[config.mk]
export PLATFORM = asap7
export DESIGN_NAME = freq_gate_ctrl
export DESIGN_NICKNAME = d
export VERILOG_FILES = /design/src/rtl/freq_gate_ctrl.sv
export SDC_FILE = /design/constraint.sdc
export NUM_CORES = 1
export LEC_CHECK = 0
export BUFFER_PORTS_ARGS = -buffer_cell BUFx2_ASAP7_75t_R
export CAP_MARGIN = 10
export CORE_MARGIN = 0.75
export CORE_UTILIZATION = 25
export CORNER = BC
export DETAILED_ROUTE_END_ITERATION = 7
export PLACE_DENSITY = 0.46
export RECOVER_POWER = 100
export SLEW_MARGIN = 40
export SYNTH_ARGS = -nofsm -noshare
export SYNTH_HDL_FRONTEND = slang
export SYNTH_SLANG_ARGS = --single-unit
[constraint.sdc]
# times in ps, capacitances in fF
create_clock -name clk -period 235 [get_ports clk]
set_clock_uncertainty 5 [all_clocks]
set_input_delay 11.75 -clock clk [delete_from_list [all_inputs] [get_ports clk]]
set_output_delay 11.75 -clock clk [all_outputs]
set_load 0.5 [all_outputs]
[src/rtl/freq_gate_ctrl.sv]
// Measurement controller for a gated frequency counter: drives the counter's gate, waits
// for its output register to settle, captures the count and converts it to packed BCD.
module freq_gate_ctrl #(
    parameter int GATE_CYCLES = 50_000_000,
    parameter int COUNT_W     = 28,
    parameter int DIGITS      = 8
) (
    input  logic                  clk,
    input  logic                  rst,
    input  logic                  run,
    input  logic [COUNT_W-1:0]    count_in,
    output logic                  enable_out,
    output logic [COUNT_W-1:0]    bin_out,
    output logic [4*DIGITS-1:0]   bcd_out,
    output logic                  valid,
    output logic                  overflow,
    output logic                  busy
);
    localparam int BCD_W = 4 * DIGITS;
    localparam int SCR_W = BCD_W + 4;
    localparam int GW    = (GATE_CYCLES > 1) ? $clog2(GATE_CYCLES) : 1;
    localparam int IW    = $clog2(COUNT_W + 1);
    localparam logic [GW-1:0] GATE_LAST = GW'(GATE_CYCLES - 1);
    localparam logic [IW-1:0] ITER_LAST = IW'(COUNT_W - 1);

    typedef enum logic [2:0] {
        S_IDLE,
        S_GATE,
        S_SETTLE,
        S_CONVERT,
        S_DONE
    } state_t;

    state_t             r_state;
    logic [GW-1:0]      r_gate_cnt;
    logic               r_settle;
    logic [IW-1:0]      r_iter_cnt;
    logic [COUNT_W-1:0] r_bin;
    logic [COUNT_W-1:0] r_shift;
    logic [SCR_W-1:0]   r_scratch;
    logic               r_lost;

    logic [SCR_W-1:0]   w_adj;
    logic [SCR_W-1:0]   w_next_scratch;
    logic               w_carry;
    logic               w_ovf;

    // Double-dabble correction: every nibble >= 5 gets +3 before the shift.
    function automatic logic [SCR_W-1:0] dabble_adjust(input logic [SCR_W-1:0] s);
        logic [SCR_W-1:0] a;
        a = s;
        for (int d = 0; d < SCR_W / 4; d++) begin
            if (a[4*d +: 4] >= 4'd5) begin
                a[4*d +: 4] = a[4*d +: 4] + 4'd3;
            end
        end
        return a;
    endfunction

    assign w_adj          = dabble_adjust(r_scratch);
    assign w_next_scratch = {w_adj[SCR_W-2:0], r_shift[COUNT_W-1]};
    assign w_carry        = w_adj[SCR_W-1];
    // The extra top digit only ever becomes nonzero when the value exceeds DIGITS digits.
    assign w_ovf          = (r_scratch[SCR_W-1:BCD_W] != 4'd0) || r_lost;

    always_ff @(posedge clk) begin
        if (rst) begin
            r_state    <= S_IDLE;
            r_gate_cnt <= '0;
            r_settle   <= 1'b0;
            r_iter_cnt <= '0;
            r_bin      <= '0;
            r_shift    <= '0;
            r_scratch  <= '0;
            r_lost     <= 1'b0;
            enable_out <= 1'b0;
            bin_out    <= '0;
            bcd_out    <= '0;
            valid      <= 1'b0;
            overflow   <= 1'b0;
            busy       <= 1'b0;
        end else begin
            valid <= 1'b0;
            case (r_state)
                S_IDLE: begin
                    enable_out <= 1'b0;
                    busy       <= 1'b0;
                    if (run) begin
                        r_state    <= S_GATE;
                        r_gate_cnt <= '0;
                        enable_out <= 1'b1;
                        busy       <= 1'b1;
                    end
                end

                S_GATE: begin
                    if (!run) begin
                        r_state    <= S_IDLE;
                        enable_out <= 1'b0;
                        busy       <= 1'b0;
                    end else if (r_gate_cnt == GATE_LAST) begin
                        r_state    <= S_SETTLE;
                        r_gate_cnt <= '0;
                        r_settle   <= 1'b0;
                        enable_out <= 1'b0;
                    end else begin
                        r_gate_cnt <= r_gate_cnt + GW'(1);
                    end
                end

                // Two idle cycles let the counter's output register catch the final count.
                S_SETTLE: begin
                    if (!run) begin
                        r_state <= S_IDLE;
                        busy    <= 1'b0;
                    end else if (r_settle) begin
                        r_state    <= S_CONVERT;
                        r_bin      <= count_in;
                        r_shift    <= count_in;
                        r_scratch  <= '0;
                        r_lost     <= 1'b0;
                        r_iter_cnt <= '0;
                    end else begin
                        r_settle <= 1'b1;
                    end
                end

                S_CONVERT: begin
                    if (!run) begin
                        r_state <= S_IDLE;
                        busy    <= 1'b0;
                    end else begin
                        r_scratch <= w_next_scratch;
                        r_lost    <= r_lost | w_carry;
                        r_shift   <= r_shift << 1;
                        if (r_iter_cnt == ITER_LAST) begin
                            r_state <= S_DONE;
                        end else begin
                            r_iter_cnt <= r_iter_cnt + IW'(1);
                        end
                    end
                end

                S_DONE: begin
                    bin_out  <= r_bin;
                    valid    <= 1'b1;
                    overflow <= w_ovf;
                    bcd_out  <= w_ovf ? {DIGITS{4'h9}} : r_scratch[BCD_W-1:0];
                    if (run) begin
                        r_state    <= S_GATE;
                        r_gate_cnt <= '0;
                        enable_out <= 1'b1;
                        busy       <= 1'b1;
                    end else begin
                        r_state <= S_IDLE;
                        busy    <= 1'b0;
                    end
                end

                default: begin
                    r_state    <= S_IDLE;
                    enable_out <= 1'b0;
                    busy       <= 1'b0;
                end
            endcase
        end
    end

endmodule

# == Yosys cells after proc, flatten, opt, wreduce, memory -nomap -nowiden ==
# Cells that the tools add are included.
# word_totals
ff_bits,192
input_bits,31
elab_cells,121
# classes
n_addsub,11
n_lt_le_gt_ge,9
eq_ne,19
n_mux,50
bitwise,2
n_reduce_logical,16
# op_table
cell,n
36-bit 2-to-1 mux,3
28-bit 2-to-1 mux,3
26-bit 2-to-1 mux,3
36-bit case mux with 2 select lines,1
28-bit case mux with 2 select lines,1
26-bit case mux with 2 select lines,1
"4-bit by 2-bit adder with 4-bit output, second input constant",9
"4-bit by 3-bit >= comparator with 1-bit output, second input constant",9
4-bit 2-to-1 mux,9
32-bit 2-to-1 mux,1
"26-bit by 1-bit adder with 26-bit output, second input constant",1
"26-bit == test, second input constant",1
3-bit 2-to-1 mux,7
5-bit 2-to-1 mux,4
"2-bit inequality test, second input constant",9
3-bit case mux with 5 select lines,1
4-bit AND reduction,3
1-bit 2-to-1 mux,11
5-bit case mux with 2 select lines,1
"3-bit inequality test, second input constant",3
3-bit AND reduction,3
"3-bit by 2-bit == test with 1-bit output, second input constant",2
1-bit case mux with 2 select lines,3
2-bit nonzero test,3
14 further kinds,15

# == Depth between registers and ports, before layout ==
# Gate-level depths: netlist of the first run.
# logic_depth
ltp_word,5
depth_mapped,8

# == Least setup slack after synthesis of the first run ==
# Ideal clock, no wire load.
# synth_timing
path_type,register to register
from,register r_gate_cnt[17]
to,register r_gate_cnt[23]
setup_ps,14.9
arrival_ps,198.0
required_time_ps,215.1
slack_ps,17.1
path_stages_with_launch,6
path_buffers,0
synth_period_minus_slack_ps,217.9
path_cell_list,DFFHQNx1 -> OR5x1 -> OR5x1 -> OR5x1 -> XOR2x2 -> AND2x4
# synth_via
elab_chain_len,4
elab_cells_between_ends,5
cone_classes,1 x add/sub; 1 x eq/ne; 3 x mux
# synth_rtl
element,line,source
"start, declared",35,logic [GW-1:0] r_gate_cnt;
"start signal, assigned",107,r_gate_cnt <= r_gate_cnt + GW'(1);
26-bit by 1-bit adder with 26-bit output or 26-bit == test (tied branches),"107, 101",
26-bit 2-to-1 mux (*),101,end else if (r_gate_cnt == GATE_LAST) begin
26-bit 2-to-1 mux (*),97,if (!run) begin
26-bit case mux with 2 select lines (*),84,case (r_state)
# Mark *: on every way between the ends. The rest lies on a longest branch, timed or not. The select of a mux whose other input is x is not followed.
# A chain may end at the register's enable or synchronous reset.

# == Worst setup path in the final report of the first run ==
# layout_timing
from,register r_state[0]
to,register r_shift[19]
# layout_via
elab_chain_len,3
elab_cells_between_ends,8
cone_classes,5 x eq/ne; 1 x mux; 2 x reduce/logical
# layout_rtl
element,line,source
"start, declared",34,state_t r_state;
"start signal, assigned",68,r_state <= S_IDLE;
"start signal, assigned",89,r_state <= S_GATE;
"start signal, assigned",98,r_state <= S_IDLE;
3-bit by 2-bit == test with 1-bit output,84,
2-bit inequality test (no source line) or 2-bit nonzero test (tied branches),-,
4-bit AND reduction (no source line),-,
"end signal, assigned",119,r_shift <= count_in;
"end signal, assigned",135,r_shift <= r_shift << 1;
"end, declared",39,logic [COUNT_W-1:0] r_shift;
# Parallel ways exist; a longest one is shown, timed or not.

==> summary.txt, run 1 <==
Outcome
  – Status: completed

Clock tree
  – H-tree levels: 4
  – Clock-pin transition on the worst setup and hold timing paths: 12 ps
  – # Post-CTS Setup Buffers: 0
  – Root Driver: BUFx8
  – Max clock buf depth: 2
  – CTS buffer count: 17
  – CTS tree: done
  – Clock sink count: 192
  – Clk Latency, worst-skew pair: 63 ps

Synth
  – Synth area leaders: DFFHQNx1 (43%), OA211x2 (7.3%), NAND2x1 (5.9%)
  – Cell Area, Synth: 130.3 µm²
  – Post-synthesis cell count: 969
  – Largest area contributor in the netlist: DFFHQNx1
  – FFs w/ async S/R, synth: 0%
  – Netlist cell types: 41
  – Seq/Total Area, Yosys: 42.98%
  – Post-Syn Area per Cell: 0.1344 µm²
  – Ys Warns: 1
  – Synth Net Count: 1000
  – Area share of the largest cell type after synthesis: 42.98%
  – Synth Register Bits: 192
  – Top_reg_cell synth: DFFHQNx1

Placement
  – GP Congestion: 0.5312
  – Inst Count DP: 1203
  – Dpl hpwl: 1771 µm
  – PortBufs: 94

Setup path
  – Crit path max-delay family: buffers and inverters
  – Worst path slowest cell: DFFHQNx2
  – Crit path buf inv count: 3
  – Max incr delay on CP: 53 ps
  – Setup Crit Path Kind: flop to flop
  – RR Startpoint: r_state[0]
  – Critical Path, Cell by Cell: BUFx2 > NOR2x1 > AND2x2 > NAND2x1 > BUFx6f > OA222x2 > NOR2x1 > BUFx2
  – Data arrival, critical path: 273 ps
  – Worst Path Required: 281 ps
  – Crit-path max FO: 36
  – Worst R2R Path Depth: 8
  – Reg2reg end: r_shift[19]
  – Worst setup SP type: flop
  – R2R setup slack: 9 ps
  – Critical Path Sink Type: flop

Route
  – DR pass1 iterations: 4
  – Vias/cell: 6.747
  – Via count: 9291
  – Routed wl M4: 129 µm
  – Antenna-violating nets left: 0
  – Total Routed Length: 2767 µm
  – Routed WL per cell: 2.009 µm
  – DR iter-0 viols: 198
  – M2 WL: 1235 µm
  – WL M3: 1318 µm
  – DRC: 0

Floorplan
  – Core area: 516.8 µm²
  – Chip width: 24.33 µm
  – Io pins: 95
  – Core Rows: 84
  – Starting Density: 25.20%
  – Die Y: 24.33 µm
  – Full die area: 591.8 µm²

Global routing
  – Total Routing Usage GR: 5.864%
  – First-pass GRT wire length: 4445 µm
  – Largest net degree at the start of global routing: 57
  – Vias in the first global route: 8949
  – Total grt overflow: 0

STA
  – Final Setup Violations: 0
  – Worst hold margin: 2.894 ps
  – Rel. slew slack: 57.29%
  – Setup TNS: 0 ps
  – Tcrit/Tclk final: 96.20%
  – Worst-margin pin slew: 136.7 ps
  – Slew Viols, Final: 0
  – Final Critical Period: 226.1 ps
  – Final Hold Viols: 0
  – RSZ-0062 raised after global routing: no
  – Max Clk Rate: 4423 MHz

Worst hold path
  – Worst hold path depth: 4
  – Hold_sp: rst
  – Hold Path Class: primary input to flop
  – Hold path endpoint: r_scratch[35]

Cells and area
  – # diodes: 0
  – Share of cells above drive strength 1: 45.99%
  – Final Instance Count excl. Fillers: 1377
  – Final nets: 1227
  – Layout area overhead: 21.49%
  – Filler instances: 2323

Power
  – P_leak: 108.1 nW
  – Pwr Total: 0.002775 W
  – Peak supply drop: 6.575 mV
  – PD cells: 17530 mW/mm²

Job
  – MaxCap Viol Count: 0
[metrics by stage]
stage	area [µm²]	utilization, %	setup slack (ps)
after CTS	158.7	30.71	8.979
final	158.3	30.62	8.932
after global routing	158.3	30.62	2.392
after detailed placement	140.7	27.23	17.91
after global placement	140.7	27.23	18.68
after floorplan	130.3	-	17.11
[routing by layer]
layer / GRT usage (%) / up-vias / share of wire [%]
M7: 0 / - / 0
M5: 1.912 / 0 / 3.0
M1: - / 3777 / -
M4: 1.468 / 90 / 4.7
M2: 13.63 / 5127 / 45
M6: 0 / 0 / 0
M3: 11.56 / 297 / 48
[cells in the final DEF, fill, tap and decap left out, types with 26 or more instances in the layout]
cell type,netlist,routed
DFFHQNx1,192,191
OA222x2,26,26
OA211x2,81,81
BUFx2,53,244
NAND2x1,88,88
NOR2x1,42,42
AND3x1,47,47
AND2x2,55,56
AOI21x1,26,26
INVx1,123,122
AO21x1,43,43
[worst reg2reg max path, delay by kind of cell (launching register included)]
kind / cells / stage delay (ps)
buffers and inverters: 3 / 58
DFF: 1 / 53
and+or+nand+nor: 4 / 45
AOI/OAI and AO/OA: 1 / 56
[layout make-up]
cell class	count	area [µm²]	share of cell area, %
clock buffer	25	6.911	4.367
clock inverter	7	0.7144	0.4514
inverter	124	5.453	3.446
multi-input combinational	584	63.07	39.86
sequential	192	56.00	35.39
tap	168	4.899	3.096
timing repair buffer	277	21.20	13.40
[power by group]
| part | internal (W) | total (W) | switching [W] | leakage, nW |
|---|---|---|---|---|
| clock | 0.000854 | 0.00140 | 0.000546 | 7.43 |
| combinational | 0.0000585 | 0.000130 | 0.0000710 | 68.9 |
| sequential | 0.00124 | 0.00124 | 0.00000412 | 31.7 |
| total | 0.00215 | 0.00277 | 0.000622 | 108 |
[cell usage after synthesis (2+ instances only)]
| cell | n |
|---|---|
| OR4x1 | 14 |
| AO21x1 | 43 |
| NAND2x1 | 88 |
| AND2x4 | 3 |
| OA222x2 | 26 |
| XNOR2x2 | 20 |
| DFFHQNx1 | 192 |
| BUFx3 | 11 |
| OA211x2 | 81 |
| BUFx6f | 4 |
| OAI21x1 | 15 |
| OR2x2 | 4 |
| BUFx2 | 53 |
| AND4x1 | 2 |
| AND5x1 | 2 |
| AND2x2 | 55 |
| OA21x2 | 25 |
| OR3x1 | 22 |
| AND3x1 | 47 |
| OAI22x1 | 20 |
| NAND3x1 | 2 |
| OR4x2 | 3 |
| AOI21x1 | 26 |
| NOR2x1 | 42 |
| OA22x2 | 8 |
| OR5x1 | 12 |
| XOR2x2 | 13 |
| INVx1 | 123 |
[sequential cells by signal, summed over array words and instances (netlist names)]
register and cells:
r_scratch 36, bcd_out 32, bin_out 28, r_bin 28, r_shift 28, r_gate_cnt 26, r_iter_cnt 5, r_state 3
busy 1, enable_out 1, overflow 1, r_lost 1, r_settle 1, valid 1
[worst max-delay path by stage]
stage,startpoint,endpoint,slack [ps],depth (start not counted)
after floorplan,r_gate_cnt[17],r_gate_cnt[23],17,5
after global placement,r_state[0],r_gate_cnt[10],19,5
after detailed placement,r_state[0],r_gate_cnt[10],18,5
after CTS,r_state[0],r_shift[1],9,6
after global routing,r_state[1],bin_out[14],2,6
final,r_state[0],r_shift[19],9,8
[kinds of logic after synthesis]
group | count (synthesis) | share of synthesized area, %
and+or+nand+nor | 302 | 21.41
buffers and inverters | 193 | 8.417
AOI/OAI and AO/OA | 248 | 22.99
xor gates and xnor gates | 34 | 4.197
DFF | 192 | 42.98
[repair_timing]
item                       in CTS  in global routing
setup endpoints to repair       0                 18
gates resized for setup         0                  1
hold buffers                  142                  0
hold endpoints to repair       89                  0
(Power assumes the default switching activity.)
==> run 2, diff against run 1 <==
--- a/config.mk
+++ b/config.mk
@@ -13,6 +13,7 @@
 export DETAILED_ROUTE_END_ITERATION = 7
 export PLACE_DENSITY = 0.46
 export RECOVER_POWER = 100
+export SETUP_SLACK_MARGIN = 10.0
 export SLEW_MARGIN = 40
 export SYNTH_ARGS = -nofsm -noshare
 export SYNTH_HDL_FRONTEND = slang
==> run 2 against run 1 <==
Non-clock buffer count is 18 lower; worst hold slack better by 0.13 ps; total power hardly changed; sequential share of layout area is 0.28 points higher; register-to-register slack worse by 2 ps.
==> summary.txt, run 2 (same netlist as run 1, synthesis figures left out) <==
Route
  – Vias/cell: 6.734 (was 6.747)
  – Routed WL per cell: 2.024 µm (was 2.009 µm)
  – Antenna-violating nets left: 0 (unchanged)
  – DRC: 0 (unchanged)
  – DR pass1 iterations: 4 (unchanged)
  – Total Routed Length: 2751 µm (was 2767 µm)
  – Via count: 9152 (was 9291)
  – DR iter-0 viols: 199 (was 198)

Setup path
  – Data arrival, critical path: 275 ps (was 273 ps)
  – Setup Crit Path Kind: flop to flop (unchanged)
  – Critical Path Sink Type: flop (unchanged)
  – Max incr delay on CP: 54 ps (was 53 ps)
  – Worst path slowest cell: DFFHQNx2 (unchanged)
  – Crit path buf inv count: 3 (unchanged)
  – Crit-path max FO: 36 (unchanged)
  – Worst Path Required: 282 ps (was 281 ps)
  – Worst setup SP type: flop (unchanged)
  – Critical Path, Cell by Cell: BUFx2 > NOR2x1 > AND2x2 > NAND2x1 > BUFx6f > OA222x2 > NOR2x1 > BUFx2 (unchanged)
  – Crit path max-delay family: buffers and inverters (unchanged)

Placement
  – Dpl hpwl: 1771 µm (unchanged)
  – Placement Cell Area: 140.7 µm² (unchanged)
  – GP Congestion: 0.5312 (unchanged)
  – Inst Count DP: 1203 (unchanged)
  – PortBufs: 94 (unchanged)

Cells and area
  – Post-Layout Inst Area: 157.0 µm² (was 158.3 µm²)
  – Biggest register: r_scratch (unchanged)
  – FF+latch area: 56.00 µm² (unchanged)
  – Commonest non-fill, non-tap cell in the layout: BUFx2 (unchanged)
  – Regs by FF count: r_scratch: 36 flops, bcd_out: 32 flops (unchanged)
  – Max FFs per register: 36 (unchanged)
  – Area of the multi-input gates: 63.07 µm² (unchanged)
  – Final nets: 1209 (was 1227)
  – # diodes: 0 (unchanged)
  – Most frequent cells in the layout: BUFx2 (226), DFFHQNx1 (191), INVx1 (122), NAND2x1 (89), OA211x2 (81) (was BUFx2 (244), DFFHQNx1 (191), INVx1 (122), NAND2x1 (88), OA211x2 (81))
  – Filler instances: 2313 (was 2323)
  – Final Instance Count excl. Fillers: 1359 (was 1377)
  – Layout area overhead: 20.53% (was 21.49%)
  – Share of cells above drive strength 1: 45.09% (was 45.99%)

Clock tree
  – Clock-pin transition on the worst setup and hold timing paths: 12 ps (about the same)
  – Clock sink count: 192 (unchanged)
  – Clk Latency, worst-skew pair: 64 ps (was 63 ps)
  – CTS tree: done (unchanged)
  – H-tree levels: 4 (unchanged)
  – Root Driver: BUFx8 (unchanged)
  – CTS buffer count: 17 (unchanged)
  – Max clock buf depth: 2 (unchanged)

Floorplan
  – Starting Density: 25.20% (unchanged)
  – Full die area: 591.8 µm² (unchanged)
  – Core area: 516.8 µm² (unchanged)
  – Die Y: 24.33 µm (unchanged)
  – Core Rows: 84 (unchanged)
  – Io pins: 95 (unchanged)
  – Chip width: 24.33 µm (unchanged)

Global routing
  – First-pass GRT wire length: 4412 µm (was 4445 µm)
  – Largest net degree at the start of global routing: 57 (unchanged)
  – Total Routing Usage GR: 5.831% (was 5.864%)
  – Vias in the first global route: 8826 (was 8949)
  – Total grt overflow: 0 (unchanged)

Worst hold path
  – Hold Path Class: primary input to flop (unchanged)

STA
  – Setup TNS: 0 ps (unchanged)
  – Final Hold Viols: 0 (unchanged)
  – Worst-margin pin slew: 137.5 ps (was 136.7 ps)
  – Rel. slew slack: 57.02% (was 57.29%)
  – Slew Viols, Final: 0 (unchanged)
  – Tcrit/Tclk final: 97.07% (was 96.20%)
  – Max Clk Rate: 4384 MHz (was 4423 MHz)
  – Final Critical Period: 228.1 ps (was 226.1 ps)
  – RSZ-0062 raised after global routing: yes (was no)
  – Final Setup Violations: 0 (unchanged)

Outcome
  – Status: completed (unchanged)

Power
  – P_leak: 107.0 nW (was 108.1 nW)
  – Peak supply drop: 6.575 mV (about the same)
  – PD cells: 17680 mW/mm² (was 17530 mW/mm²)

Job
  – MaxCap Viol Count: 0 (unchanged)
run 2: cell count changes in the layout (fill, tap and decap cells not counted):
cell,change
AND2x4,+1
AND2x2,-1
BUFx6f,+1
BUFx2,-18
NAND2x1,+1
NAND2x2,-1
BUFx3,-1
run 2: area by class of cell:
| class | instances | area share, % |
|---|---|---|
| Multi-Input combinational cell | 584 | 40.17 |
| Sequential cell | 192 | 35.67 |
| Timing Repair Buffer | 259 | 12.70 |
| Clock buffer | 25 | 4.402 |
| Inverter | 124 | 3.473 |
| Tap cell | 168 | 3.120 |
| Clock inverter | 7 | 0.4551 |
run 2: what timing repair did:
item                       CTS  global route
setup endpoints to repair    0            42
hold buffers               121             0
setup buffers                0             3
hold endpoints to repair    89             0
resized for setup            0             1
run 2: worst reg2reg max path: stages, from the launching register on:
cell	delay, ps
DFFHQNx2	54
BUFx2	24
NOR2x1	10
AND2x2	18
NAND2x1	9
BUFx6f	19
OA222x2	57
NOR2x1	7
BUFx2	15
run 2: through the flow:
stage                     hold slack (ps)  total power (W)  util [%]  setup slack (ps)
after global placement              30.79         0.001384     27.23             18.68
after global routing                1.582         0.002848     30.38             7.055
final                               3.020         0.002776     30.38             6.887
after detailed placement            30.94         0.001383     27.23             17.91
after CTS                          0.6049         0.002806     30.41             13.05
after floorplan                     17.83         0.001358         -             17.11
run 2: power breakdown:
group | total (W) | internal (W) | switching, W
Clock | 0.00140 | 0.000854 | 0.000547
Sequential | 0.00124 | 0.00124 | 0.00000422
Combinational | 0.000130 | 0.0000591 | 0.0000708
run 2: final timing paths:
kind | start | slack [ps] | endpoint | cells after the start
min reg2reg | r_shift[27] | 40 | r_scratch[0] | 2
min | rst | 3 | r_scratch[35] | 4
max reg2reg | r_state[0] | 7 | r_shift[23] | 8
max | r_state[0] | 7 | r_shift[23] | 8
run 2: routing by layer:
| layer | vias up | global-route usage (%) | routed length [µm] |
|---|---|---|---|
| M7 | - | 0 | 0 |
| M6 | 0 | 0 | 0 |
| M5 | 0 | 1.912 | 83 |
| M4 | 87 | 1.468 | 127 |
| M3 | 295 | 11.44 | 1307 |
| M2 | 5028 | 13.60 | 1232 |
| M1 | 3742 | - | - |
